<file path="src/rtl/k_fifo_2deep_ctrl_pkg.sv">
// Shared sizing constants for the 2-deep FIFO controller and anything that
// needs to agree with its default geometry.
package k_fifo_2deep_ctrl_pkg;

    localparam int default_data_size = 8;
    localparam int default_addr_size = 1;
    localparam int depth             = 1 << default_addr_size;

endpackage

</file>
<file path="src/rtl/k_fifo_2deep_ctrl_ram.sv">
// Small dual-port RAM used as FIFO storage: synchronous write, combinational
// read so the head entry is visible without a read-latency cycle.
module k_fifo_2deep_ctrl_ram
    import k_fifo_2deep_ctrl_pkg::*;
#(
    parameter int data_size = default_data_size,
    parameter int addr_size = default_addr_size
) (
    input  logic                 clk,
    input  logic                 wen,
    input  logic [addr_size-1:0] waddr,
    input  logic [addr_size-1:0] raddr,
    input  logic [data_size-1:0] d,
    output logic [data_size-1:0] q
);

    logic [data_size-1:0] mem [0:(1<<addr_size)-1];

    // Contents are deliberately not reset; the FIFO flags say what is valid.
    always_ff @(posedge clk) begin
        if (wen) begin
            mem[waddr] <= d;
        end
    end

    assign q = mem[raddr];

endmodule

</file>
<file path="src/rtl/k_fifo_2deep_ctrl.sv">
// Synchronous FIFO controller with valid/ready on both sides. Pointers carry
// one extra wrap bit so full and empty are distinguishable without a counter.
module k_fifo_2deep_ctrl
    import k_fifo_2deep_ctrl_pkg::*;
#(
    parameter int data_size = default_data_size,
    parameter int addr_size = default_addr_size
) (
    input  logic                 clk,
    input  logic                 rst_n,
    input  logic                 flush,
    input  logic [data_size-1:0] in_data,
    input  logic                 in_valid,
    output logic                 in_ready,
    output logic [data_size-1:0] out_data,
    output logic                 out_valid,
    input  logic                 out_ready,
    output logic [addr_size:0]   count,
    output logic                 full,
    output logic                 empty
);

    localparam logic [addr_size:0] ptr_one = 1;

    logic [addr_size:0] wptr;
    logic [addr_size:0] rptr;
    logic               push;
    logic               pop;
    logic               wen;

    assign empty     = (wptr == rptr);
    assign full      = (wptr[addr_size-1:0] == rptr[addr_size-1:0]) &&
                       (wptr[addr_size] != rptr[addr_size]);
    assign count     = wptr - rptr;
    assign out_valid = !empty;
    assign in_ready  = rst_n && !full;

    assign push = in_valid && in_ready;
    assign pop  = out_valid && out_ready;
    // A flush discards the concurrent push, so the RAM write is gated too.
    assign wen  = push && !flush;

    always_ff @(posedge clk) begin
        if (!rst_n) begin
            wptr <= '0;
            rptr <= '0;
        end else if (flush) begin
            wptr <= '0;
            rptr <= '0;
        end else begin
            if (push) begin
                wptr <= wptr + ptr_one;
            end
            if (pop) begin
                rptr <= rptr + ptr_one;
            end
        end
    end

    k_fifo_2deep_ctrl_ram #(
        .data_size (data_size),
        .addr_size (addr_size)
    ) u_ram (
        .clk   (clk),
        .wen   (wen),
        .waddr (wptr[addr_size-1:0]),
        .raddr (rptr[addr_size-1:0]),
        .d     (in_data),
        .q     (out_data)
    );

endmodule

</file>
<file path="config.mk">
export PLATFORM = ihp-sg13g2
export DESIGN_NAME = k_fifo_2deep_ctrl
export DESIGN_NICKNAME = d
export VERILOG_FILES = /design/src/rtl/k_fifo_2deep_ctrl_pkg.sv /design/src/rtl/k_fifo_2deep_ctrl_ram.sv /design/src/rtl/k_fifo_2deep_ctrl.sv
export SDC_FILE = /design/constraint.sdc
export NUM_CORES = 1
export LEC_CHECK = 0
export ABC_AREA = 0
export BUFFER_PORTS_ARGS = -buffer_cell sg13g2_buf_2
export CORE_ASPECT_RATIO = 0.9
export CORE_UTILIZATION = 30
export CTS_CLUSTER_DIAMETER = 150
export DETAILED_ROUTE_END_ITERATION = 8
export HOLD_SLACK_MARGIN = 0.03
export PLACE_DENSITY = 0.61
export SETUP_SLACK_MARGIN = 0.1
export SLEW_MARGIN = 20
export SYNTH_ARGS = -nofsm -noshare
export SYNTH_HDL_FRONTEND = slang
export SYNTH_SLANG_ARGS = --single-unit
</file>
<file path="constraint.sdc">
create_clock -name clk -period 2 [get_ports clk]
set_input_delay 0.3 -clock clk [delete_from_list [all_inputs] [get_ports clk]]
set_output_delay 0.3 -clock clk [all_outputs]
set_load 0.02 [all_outputs]
</file>
Word level (Yosys, flattened, before mapping)
Memory sizes are Yosys's and may differ from the RTL's. A register that Yosys moved wholly into a read port is not among the register bits.
Cells that the tools add are included.
{ "classes": {"n_bitwise": 1, "add_sub_neg": 3, "n_eq_ne": 3, "n_reduce_logical": 9, "muxes": 4} }
{ "op_table": {"columns": ["op", "count"], "rows": [
  ["logical AND 1 bit", 5],
  ["adder 2 x 1 -> 2 bit, second input constant", 2],
  ["2-to-1 mux 1 bit", 4],
  ["logical NOT 1 bit", 3],
  ["equality test 2 bit", 1],
  ["OR reduction 2 bit", 1],
  ["subtractor 2 bit", 1],
  ["equality test 1 bit", 1],
  ["inequality test 1 bit", 1],
  ["NOT 1 bit", 1]
]} }
{ "word_totals": {"ramBits": 16, "ff_bits": 4, "output_inout_bits": 14, "memories": 1, "inputBits": 13} }
{ "memory_table": {"columns": ["memory", "words", "width", "read_ports", "rd_ports_with_merged_regs", "wr", "line", "source"], "rows": [
  ["u_ram.mem", 2, 8, 1, 1, 1, "k_fifo_2deep_ctrl_ram.sv:17", "logic [data_size-1:0] mem [0:(1<<addr_size)-1];"]
]} }

Longest topological paths before layout
Gate-level depths: netlist (run 1).
{ "logic_depth": {"ltp_word": 8, "depth_mapped": 6, "ltp_nobuf": 4} }

Modules after synthesis
A second synthesis (run 1) with hierarchy kept.
{ "hier_totals": {"cells_unflattened": 83, "hier_area_um2": 1823.5} }
{ "modules_own_cells": {"columns": ["module", "seq_area_each_um2", "cells_per_inst", "n_inst", "area_per_inst_um2"], "rows": [
  ["k_fifo_2deep_ctrl_ram", 783.8, 45, 1, 1282.8],
  ["k_fifo_2deep_ctrl", 196.0, 38, 1, 540.7]
]} }

Worst setup path after synthesis (run 1)
Ideal clock, no wire load.
{ "synth_path": {"kind": "flip-flop to output port", "start": "register wptr[0]", "end": "output in_ready", "path_stages_with_launch": 5, "arrival_time_ps": 904, "slack_ps": 796, "t_required_ps": 1700, "path_cell_list": "dfrbpq_1 buf_16 xor2_1 nor2_1 nor2b_1"} }
{ "synth_between": {"elab_chain_cells": 4} }
{ "synth_rtl": {"columns": ["item", "line", "source"], "rows": [
  ["start, declared", "k_fifo_2deep_ctrl.sv:25", "logic [addr_size:0] wptr;"],
  ["start signal, assigned", "k_fifo_2deep_ctrl.sv:52", "wptr <= wptr + ptr_one;"],
  ["equality test 1 bit", "k_fifo_2deep_ctrl.sv:32", "assign full = (wptr[addr_size-1:0] == rptr[addr_size-1:0]) &&"],
  ["logical AND 1 bit", "k_fifo_2deep_ctrl.sv:32", null],
  ["via full", "k_fifo_2deep_ctrl.sv:19", "output logic full,"],
  ["logical NOT 1 bit", "k_fifo_2deep_ctrl.sv:36", "assign in_ready = rst_n && !full;"],
  ["logical AND 1 bit", "k_fifo_2deep_ctrl.sv:36", null],
  ["end, declared", "k_fifo_2deep_ctrl.sv:14", "output logic in_ready,"]
]} }
The timed path passes the listed nets, and every way through them passes these cells.

Final worst setup path (run 1)
{ "layout_path": {"start": "register rptr[1]", "end": "output in_ready"} }
{ "layout_between": {"elab_chain_cells": 4} }
{ "layout_rtl": {"columns": ["item", "line", "source"], "rows": [
  ["start, declared", "k_fifo_2deep_ctrl.sv:26", "logic [addr_size:0] rptr;"],
  ["start signal, assigned", "k_fifo_2deep_ctrl.sv:55", "rptr <= rptr + ptr_one;"],
  ["inequality test 1 bit", "k_fifo_2deep_ctrl.sv:33", "(wptr[addr_size] != rptr[addr_size]);"],
  ["logical AND 1 bit", "k_fifo_2deep_ctrl.sv:32", null],
  ["logical NOT 1 bit", "k_fifo_2deep_ctrl.sv:36", null],
  ["logical AND 1 bit", "k_fifo_2deep_ctrl.sv:36", null]
]} }
No other way between the ends.

==> results.sh, run 1 <==
export IMPL_detail_route_first_pass_iterations=4
export IMPL_antenna_found_initial=0
export IMPL_syn_inst=83
export IMPL_layout_min_cycle_time_ns=1.27
export IMPL_intPower_uw=834
export IMPL_die_w_um=118
export IMPL_drt_antenna_violating_nets=0
export IMPL_num_rows=19
export IMPL_clk_pin_slew_ns=0.05
export IMPL_synth_seq_area_share_pct=55.0
export IMPL_irDropWorstVdd_mv=1.01
export IMPL_worst_pin_slew_ns=0.262
export IMPL_dieArea_um2=13000
export IMPL_cts_max_level=2
export IMPL_p_clk_share_pct=19.1
export IMPL_grt_util_metal2_pct=8.16
export IMPL_synthFlopType="dfrbpq_1"
export IMPL_vias=707
export IMPL_seqPwrFrac_pct=66.6
export IMPL_grt_use_metal4_pct=0
export IMPL_finalSetupTns_ns=0
export IMPL_first_iter_violations=18
export IMPL_final_cell_mix="buf_2, mux2_1, dfrbpq_1, tiehi, nand2_1"
export IMPL_cts_sinks=21
export IMPL_cp_end_kind="output pin"
export IMPL_tap_cells=0
export IMPL_grt_max_degree=9
export IMPL_rsz0062_at_grt="false"
export IMPL_post_route_period_util_pct=63.7
export IMPL_power_density_nw_per_um2=449
export IMPL_swShare_pct=18.5
export IMPL_postCtsSetupRepairBufs=0
export IMPL_clkLatencyLatePin_ns=0.19
export IMPL_fin_skew_ns=0.00611
export IMPL_cts_tree="built"
export IMPL_syn_avg_cell_area_um2=22.5
export IMPL_synth_cell_type_count=20
export IMPL_grt_pass1_wl_um=4900
export IMPL_routed_wl_um=3180
export IMPL_mostFrequentLayoutCell="buf_2"
export IMPL_p_switching_uw=189
export IMPL_grtUsageTotal_pct=3.49
export IMPL_post_cts_resize_count=0
export IMPL_hpwl_um=2480
export IMPL_arrival_ns=0.97
export IMPL_max_clock_freq_mhz=785
export IMPL_drv_fanout=0
export IMPL_grt_overflow=0
export IMPL_regToRegSetupSlack_ns=0.75
export IMPL_synth_seq_cells=21
export IMPL_n_fill_cell=386
export IMPL_worstSetupStartpointType="register"
export IMPL_max_cap_violations=0
export IMPL_fin_nets=148
export IMPL_gr_usage_metal3_pct=6.01
export IMPL_n_antenna_cell=0
export IMPL_crit_fanout=5
export IMPL_share_comb_of_total_power_pct=14.4
export IMPL_maxSlewViolCount=0
export IMPL_grt_pass1_vias=787
export IMPL_slew_headroom_pct=89.5
export IMPL_required_ns=1.70
export IMPL_finalSetupViolCount=0
export IMPL_cts_made_buffers=5
export IMPL_io_buffers=26
export IMPL_gp_congestion=0.544
export IMPL_busiest_layer="Metal2"
export IMPL_pin_count=27
export IMPL_hold_class="input pin to register"
export IMPL_utilization_pct=38.4
export IMPL_crit_type="register to output pin"
export IMPL_ctsHoldBuffers=0
export IMPL_die_y_um=110
export IMPL_initial_core_util_pct=31.5
export IMPL_yosys_warnings=1
export IMPL_syn_area_um2=1870
export IMPL_status="finished clean"
export IMPL_drc=0
export IMPL_cts_path_max_buffers=2
export IMPL_drive_gt1_share_pct=22.8
export IMPL_final_hold_violation_count=0
export IMPL_avgViaCountPerCell=5.20
export IMPL_coreArea_um2=5930
export IMPL_wire_per_inst_um=23.4
export IMPL_p_leak_uw=0.237
export IMPL_cts_root_buf="buf_4"
export IMPL_syn_to_final_growth_pct=21.8
## worst paths after layout
kind / startpoint / endpoint / cells after the start
max reg2reg: rptr[1] / u_ram.mem[0][6] / 5
min: in_data[7] / u_ram.mem[0][7] / 2
max: rptr[1] / in_ready / 4
min reg2reg: u_ram.mem[1][3] / u_ram.mem[1][3] / 1
## critical path, stage by stage, from the launching register on
cell and delay (ns):
dfrbpq_1 0.25, xnor2_1 0.22, nor2_1 0.10, nor2b_1 0.09
buf_2 0.13
## power by group through the flow
| stage | Sequential, uW | Clock, uW | Combinational, uW |
|---|---|---|---|
| CTS | 682 | 199 | 149 |
| global placement | 686 | 0 | 144 |
| detailed placement | 689 | 0 | 148 |
| finish | 681 | 195 | 147 |
| global route | 686 | 216 | 161 |
| floorplan | 678 | 0 | 104 |
## state kept, by name (all words and copies together), names as in the netlist, named ones only
signal,cells
wptr,2
u_ram.mem,16
rptr,2
## metal layers
| metal | share of wire, % | wire length, um | vias to the layer above |
|---|---|---|---|
| Metal1 | - | - | 384 |
| Metal2 | 50 | 1600 | 319 |
| Metal3 | 49 | 1570 | 4 |
| Metal4 | 0.41 | 13 | 0 |
| Metal5 | 0 | 0 | - |
## cell families (layout without fill, tap and decap cells)
kind of cell              Yosys count  in the layout  synth area share, %
muxes                              25             25                 24.2
other                               1             21                0.388
DFF                                21             21                 55.0
AOI/OAI and AO/OA                   6              6                 2.91
buffers and inverters               5             38                 4.75
and+or+nand+nor                    21             21                 9.60
xor gates and xnor gates            4              4                 3.10
## synthesized netlist by cell type (2+ instances only)
master | count | share of area [%]
mux2_1 | 25 | 24
dfrbpq_1 | 21 | 55
nand2_1 | 7 | 2.7
nor2b_1 | 4 | 1.9
a21oi_1 | 3 | 1.5
o21ai_1 | 3 | 1.5
buf_1 | 2 | 0.78
nand2b_1 | 2 | 0.97
nor2_1 | 2 | 0.78
nor3_1 | 2 | 0.97
xnor2_1 | 2 | 1.6
xor2_1 | 2 | 1.6
## area by class of cell
type	instances	area (um2)	area share (%)
inverters	1	5.44	0.239
tie cells	21	152	6.69
repair buffers	29	258	11.3
clock buffers	5	72.6	3.18
clock inverters	3	16.3	0.717
multi-input cells	56	746	32.7
flip-flops and latches	21	1030	45.1
## stage by stage
step / total power, uW / hold slack (ns) / cell area, um2 / worst slack [ns] / cells
global placement: 830 / 0.309 / 2190 / 0.778 / 128
finish: 1020 / 0.306 / 2280 / 0.726 / 136
global route: 1060 / 0.299 / 2280 / 0.636 / 136
floorplan: 782 / 0.299 / 2020 / 0.796 / 103
detailed placement: 837 / 0.310 / 2190 / 0.756 / 128
CTS: 1030 / 0.304 / 2280 / 0.716 / 136
No activity file was read; power rests on OpenSTA's default activity.
==> run 2: changes to the inputs <==
Clock period 2 ns to 1.2 ns, I/O delays scaled along.
==> results.sh, run 2 (synthesis results as in run 1) <==
export IMPL_status="finished clean"
export IMPL_max_cap_violations=0
export IMPL_max_clock_freq_mhz=924
export IMPL_slowest_stage="dfrbpq_2"
export IMPL_drt_antenna_violating_nets=0
export IMPL_whs_path_depth=2
export IMPL_cts_max_level=2
export IMPL_rsz0062_at_grt="true"
export IMPL_finalSetupViolCount=0
export IMPL_dp_cells=132
export IMPL_coreArea_um2=5930
export IMPL_layout_min_cycle_time_ns=1.08
export IMPL_hold_class="input pin to register"
export IMPL_arrival_ns=0.90
export IMPL_reg_top3="u_ram.mem x16, rptr x2, wptr x2"
export IMPL_final_cell_mix="buf_2, mux2_1, tiehi, dfrbpq_1"
export IMPL_num_rows=19
export IMPL_pin_count=27
export IMPL_wire_per_inst_um=21.4
export IMPL_mostFrequentLayoutCell="buf_2"
export IMPL_fin_skew_ns=0.00334
export IMPL_cp_end_kind="output pin"
export IMPL_fin_nets=158
export IMPL_r2r_start="rptr[1]"
export IMPL_slew_headroom_pct=94.3
export IMPL_regToRegSetupSlack_ns=0.16
export IMPL_metal2Wirelength_um=1540
export IMPL_cts_root_buf="buf_4"
export IMPL_crit_type="register to output pin"
export IMPL_grt_overflow=0
export IMPL_die_w_um=118
export IMPL_vias=715
export IMPL_regMostFlops="u_ram.mem"
export IMPL_syn_to_final_growth_pct=29.3
export IMPL_worst_pin_slew_ns=0.143
export IMPL_post_route_period_util_pct=90.2
export IMPL_holdPathEnd="u_ram.mem[0][4]"
export IMPL_tap_cells=0
export IMPL_maxSlewViolCount=0
export IMPL_irDropWorstVdd_mv=2.02
export IMPL_dieArea_um2=13000
export IMPL_antenna_found_initial=0
export IMPL_cts_path_max_buffers=2
export IMPL_largest_reg_flops=16
export IMPL_routed_wl_um=3120
export IMPL_hpwl_um=2440
export IMPL_worstSetupStartpointType="register"
export IMPL_dr_wl_metal4_um=1
export IMPL_grtUsageTotal_pct=3.60
export IMPL_gp_congestion=0.545
export IMPL_cts_tree="built"
export IMPL_path_buf_inv=3
export IMPL_die_y_um=110
export IMPL_power_density_nw_per_um2=704
export IMPL_grt_pass1_vias=828
export IMPL_initial_core_util_pct=31.5
export IMPL_cts_made_buffers=5
export IMPL_detail_route_first_pass_iterations=4
export IMPL_r2r_end="u_ram.mem[0][1]"
export IMPL_io_buffers=26
export IMPL_critPathTopFamily="buffers and inverters"
export IMPL_final_hold_violation_count=0
export IMPL_ctsHoldBuffers=0
export IMPL_cts_sinks=21
export IMPL_path_cells="buf_8 > xnor2_1 > buf_2 > xnor2_1 > buf_2"
export IMPL_drive_gt1_share_pct=30.8
export IMPL_crit_fanout=3
export IMPL_first_iter_violations=26
export IMPL_cpPeakStageDelay_ns=0.20
export IMPL_p_leak_uw=0.232
export IMPL_grt_pass1_wl_um=5020
export IMPL_wl_metal3_um=1570
export IMPL_clk_pin_slew_ns=0.04
export IMPL_required_ns=1.02
export IMPL_drc=0
export IMPL_clkLatencyLatePin_ns=0.19
export IMPL_reg2regPathDepth=6
export IMPL_drv_fanout=0
export IMPL_whs_ns=0.183
export IMPL_n_antenna_cell=0
export IMPL_grt_max_degree=9
export IMPL_avgViaCountPerCell=4.90
export IMPL_fin_cells=146
export IMPL_hp_start="in_data[4]"
## run 2: how the worst max path moves through the flow
stage / start / slack [ns] / depth (start not counted) / end
2_1_floorplan: wptr[0] / 0.1 / 6 / u_ram.mem[0][0]
3_3_place_gp: rst_n / -0.06 / 4 / u_ram.mem[1][4]
3_5_place_dp: rst_n / -0.12 / 4 / u_ram.mem[1][3]
4_1_cts: rptr[0] / 0.09 / 5 / in_ready
5_1_grt: rptr[1] / 0.05 / 5 / count[1]
6_report: rptr[1] / 0.12 / 5 / count[1]
## run 2: cell type report
type | count | area, um2
fill | 376 | 3510
timing repair buffer | 39 | 385
clock inverter | 3 | 16.3
inverter | 1 | 5.44
multi-input combinational | 56 | 749
sequential | 21 | 1040
tie | 21 | 152
clock buffer | 5 | 72.6
## run 2: routing by layer
layer | vias up | track usage (%) | share of wire, %
Metal1 | 405 | - | -
Metal5 | - | 0 | 0
Metal2 | 308 | 8.38 | 49
Metal4 | 0 | 0 | 0.032
Metal3 | 2 | 6.23 | 50
## run 2: through the flow
stage,worst slack (ns),util (%),instance area [um2],total power (uW),setup TNS [ns]
final,0.118,40.8,2420,1700,0
after global routing,0.0485,40.8,2420,1780,0
after CTS,0.0920,40.2,2380,1720,0
after detailed placement,-0.124,37.5,2220,1390,-0.948
after global placement,-0.0568,37.5,2220,1390,-0.449
after floorplan,0.0969,-,2020,1300,0
## run 2: worst reg2reg max path: stages (launching register included)
cell,delay [ns]
dfrbpq_2,0.20
buf_8,0.08
xnor2_1,0.11
o21ai_1,0.14
or3_1,0.12
buf_4,0.12
mux2_1,0.16
## run 2: where the power goes
part	switching, uW	internal, uW
sequential	38.7	1100
clock	160	161
combinational	108	140
total	307	1400
## run 2: what timing repair did
action / 4_1_cts / 5_1_grt
pin swaps: 2 / 2
gates cloned: 0 / 0
endpoints found under the setup margin: 19 / 17
resized for setup: 9 / 5
setup buffers: 4 / 2
==> run 3: changes to the inputs <==
Settings changed: ABC_AREA 0 to 1.
==> results.sh, run 3 <==
export IMPL_status="finished clean"
export IMPL_syn_to_final_growth_pct=32.1
export IMPL_antenna_found_initial=0
export IMPL_wl_metal3_um=1660
export IMPL_gp_congestion=0.538
export IMPL_seqPwrFrac_pct=67.4
export IMPL_detail_route_first_pass_iterations=4
export IMPL_routed_wl_um=3730
export IMPL_drt_antenna_violating_nets=0
export IMPL_drive_gt1_share_pct=27.1
export IMPL_cts_sinks=21
export IMPL_drc=0
export IMPL_largest_reg_flops=16
export IMPL_slowest_stage="dfrbpq_2"
export IMPL_swShare_pct=18.7
export IMPL_syn_inst=118
export IMPL_required_ns=1.02
export IMPL_clkLatencyLatePin_ns=0.19
export IMPL_syn_area_um2=1930
export IMPL_synth_most_common_cell="nand2_1"
export IMPL_hp_start="in_data[0]"
export IMPL_syn_avg_cell_area_um2=16.4
export IMPL_worstSetupStartpointType="register"
export IMPL_max_cap_violations=0
export IMPL_synthFlopType="dfrbpq_1"
export IMPL_irDropWorstVdd_mv=5.10
export IMPL_synth_top_cell_area_share_pct=53.2
export IMPL_tap_cells=0
export IMPL_dr_wl_metal4_um=52
export IMPL_hpwl_um=2940
export IMPL_r2r_start="rptr[1]"
export IMPL_power_density_nw_per_um2=636
export IMPL_synth_seq_cells=21
export IMPL_regToRegSetupSlack_ns=0.17
export IMPL_maxSlewViolCount=0
export IMPL_intPower_uw=1320
export IMPL_worst_pin_slew_ns=0.236
export IMPL_die_y_um=111
export IMPL_synth_area_leaders="dfrbpq_1, nand2_1, mux2_1"
export IMPL_finalSetupTns_ns=0
export IMPL_crit_fanout=3
export IMPL_p_clk_share_pct=19.7
export IMPL_pin_count=27
export IMPL_p_leak_uw=0.226
export IMPL_cp_end_kind="output pin"
export IMPL_grt_pass1_wl_um=5620
export IMPL_cts_max_level=2
export IMPL_crit_type="register to output pin"
export IMPL_whs_path_depth=3
export IMPL_post_route_period_util_pct=89.4
export IMPL_yosys_warnings=1
export IMPL_layout_min_cycle_time_ns=1.07
export IMPL_cpPeakStageDelay_ns=0.20
export IMPL_initial_core_util_pct=32.0
export IMPL_cts_tree="built"
export IMPL_first_iter_violations=101
export IMPL_r2r_end="u_ram.mem[1][7]"
export IMPL_finalSetupViolCount=0
export IMPL_coreArea_um2=6030
export IMPL_holdPathEnd="u_ram.mem[1][0]"
export IMPL_cts_made_buffers=5
export IMPL_arrival_ns=0.89
export IMPL_drv_fanout=0
export IMPL_synth_seq_area_share_pct=53.2
export IMPL_vias=902
export IMPL_die_w_um=120
export IMPL_fin_nets=200
export IMPL_synth_cell_type_count=21
export IMPL_power_uw=1620
export IMPL_path_cells="xnor2_1 > buf_1 > xor2_1 > buf_2"
export IMPL_n_antenna_cell=0
export IMPL_avgViaCountPerCell=4.80
export IMPL_grt_max_degree=9
export IMPL_mostFrequentLayoutCell="buf_2"
export IMPL_share_comb_of_total_power_pct=13.0
export IMPL_p_switching_uw=304
export IMPL_max_clock_freq_mhz=932
export IMPL_grt_overflow=0
export IMPL_dieArea_um2=13300
export IMPL_cts_root_buf="buf_4"
export IMPL_ys_top_cells_by_count="nand2_1, dfrbpq_1, inv_1, nand3_1"
export IMPL_grt_pass1_vias=916
export IMPL_num_rows=19
export IMPL_fin_skew_ns=0.00349
export IMPL_rsz0062_at_grt="true"
export IMPL_synth_top_area_cell="dfrbpq_1"
export IMPL_wire_per_inst_um=19.8
export IMPL_utilization_pct=42.3
export IMPL_metal2Wirelength_um=2010
export IMPL_grtUsageTotal_pct=3.90
export IMPL_final_cell_mix="buf_2, nand2_1, tiehi, dfrbpq_1"
export IMPL_n_fill_cell=392
export IMPL_cts_path_max_buffers=2
export IMPL_regMostFlops="u_ram.mem"
export IMPL_reg2regPathDepth=7
export IMPL_reg_top3="u_ram.mem x16, rptr x2, wptr x2"
export IMPL_hold_class="input pin to register"
export IMPL_final_hold_violation_count=0
export IMPL_slew_headroom_pct=90.6
export IMPL_whs_ns=0.168
export IMPL_clk_pin_slew_ns=0.05
export IMPL_io_buffers=26
-- run 3: changes by cell type after synthesis, sizes merged, moves of 2 or more --
| cell | before | now |
|---|---|---|
| mux2 | 25 | 8 |
| inv | 1 | 13 |
| nand2 | 7 | 32 |
| nand3 | 1 | 10 |
| xor2 | 2 | 4 |
| nor3 | 2 | 5 |
| nor2b | 4 | 1 |
| nand2b | 2 | 0 |
| nor2 | 2 | 6 |
| o21ai | 3 | 8 |
-- run 3: worst max-delay path, delay by kind of cell (launching register included) --
family                 cells  cell delay, ns
XOR/XNOR                   2            0.27
buffers and inverters      2            0.24
flip-flops                 1            0.20
-- run 3: what timing repair did --
action | CTS | global route
setup buffers | 2 | 11
pin swaps | 3 | 4
setup endpoints to repair | 17 | 21
hold buffers | 0 | 0
resized for setup | 4 | 3
-- run 3: cell families (layout without fill, tap and decap cells) --
group / after synthesis / count (layout) / synth area share [%]
simple gates: 55 / 55 / 23.2
flops: 21 / 21 / 53.2
buf+inv: 17 / 67 / 6.48
compound gates: 10 / 10 / 4.69
mux: 8 / 8 / 7.51
xor+xnor: 6 / 6 / 4.51
other cells: 1 / 21 / 0.376
-- run 3: how the worst max path moves through the flow --
stage                           end     from  cells after the start  slack (ns)
floorplan           u_ram.mem[0][0]  wptr[0]                      7        0.03
global placement    u_ram.mem[1][5]  rptr[0]                      7        0.13
detailed placement  u_ram.mem[0][0]  rptr[0]                      6        0.07
CTS                        count[1]  wptr[1]                      4        0.10
global route               count[1]  rptr[1]                      4        0.05
finish                     count[1]  rptr[1]                      4        0.13
-- run 3: final cells by class --
class	count	area, um2	area share, %
clock buffer	5	72.6	2.84
clock inverter	3	16.3	0.640
inverter	13	70.8	2.77
multi-input combinational	79	800	31.3
sequential	21	1040	40.6
tie	21	152	5.97
timing repair buffer	46	405	15.8
-- run 3: through the flow --
stage	instance area, um2	worst slack, ns	cells
3_5_place_dp	2340	0.0676	167
4_1_cts	2450	0.102	177
5_1_grt	2550	0.0505	188
3_3_place_gp	2340	0.130	167
6_report	2550	0.127	188
2_1_floorplan	2110	0.0322	138
-- run 3: layer usage --
layer,part of all wire [%],track usage (%),up-vias
Metal1,-,-,508
Metal5,0,0,-
Metal3,45,6.43,19
Metal4,1.4,0,0
Metal2,54,9.52,375
-- run 3: power groups by stage --
stage	Combinational (uW)	Clock, uW	Sequential (uW)
after floorplan	135	0	1090
after global placement	203	0	1110
after detailed placement	206	0	1110
after CTS	208	329	1090
after global routing	235	359	1100
final	210	320	1090
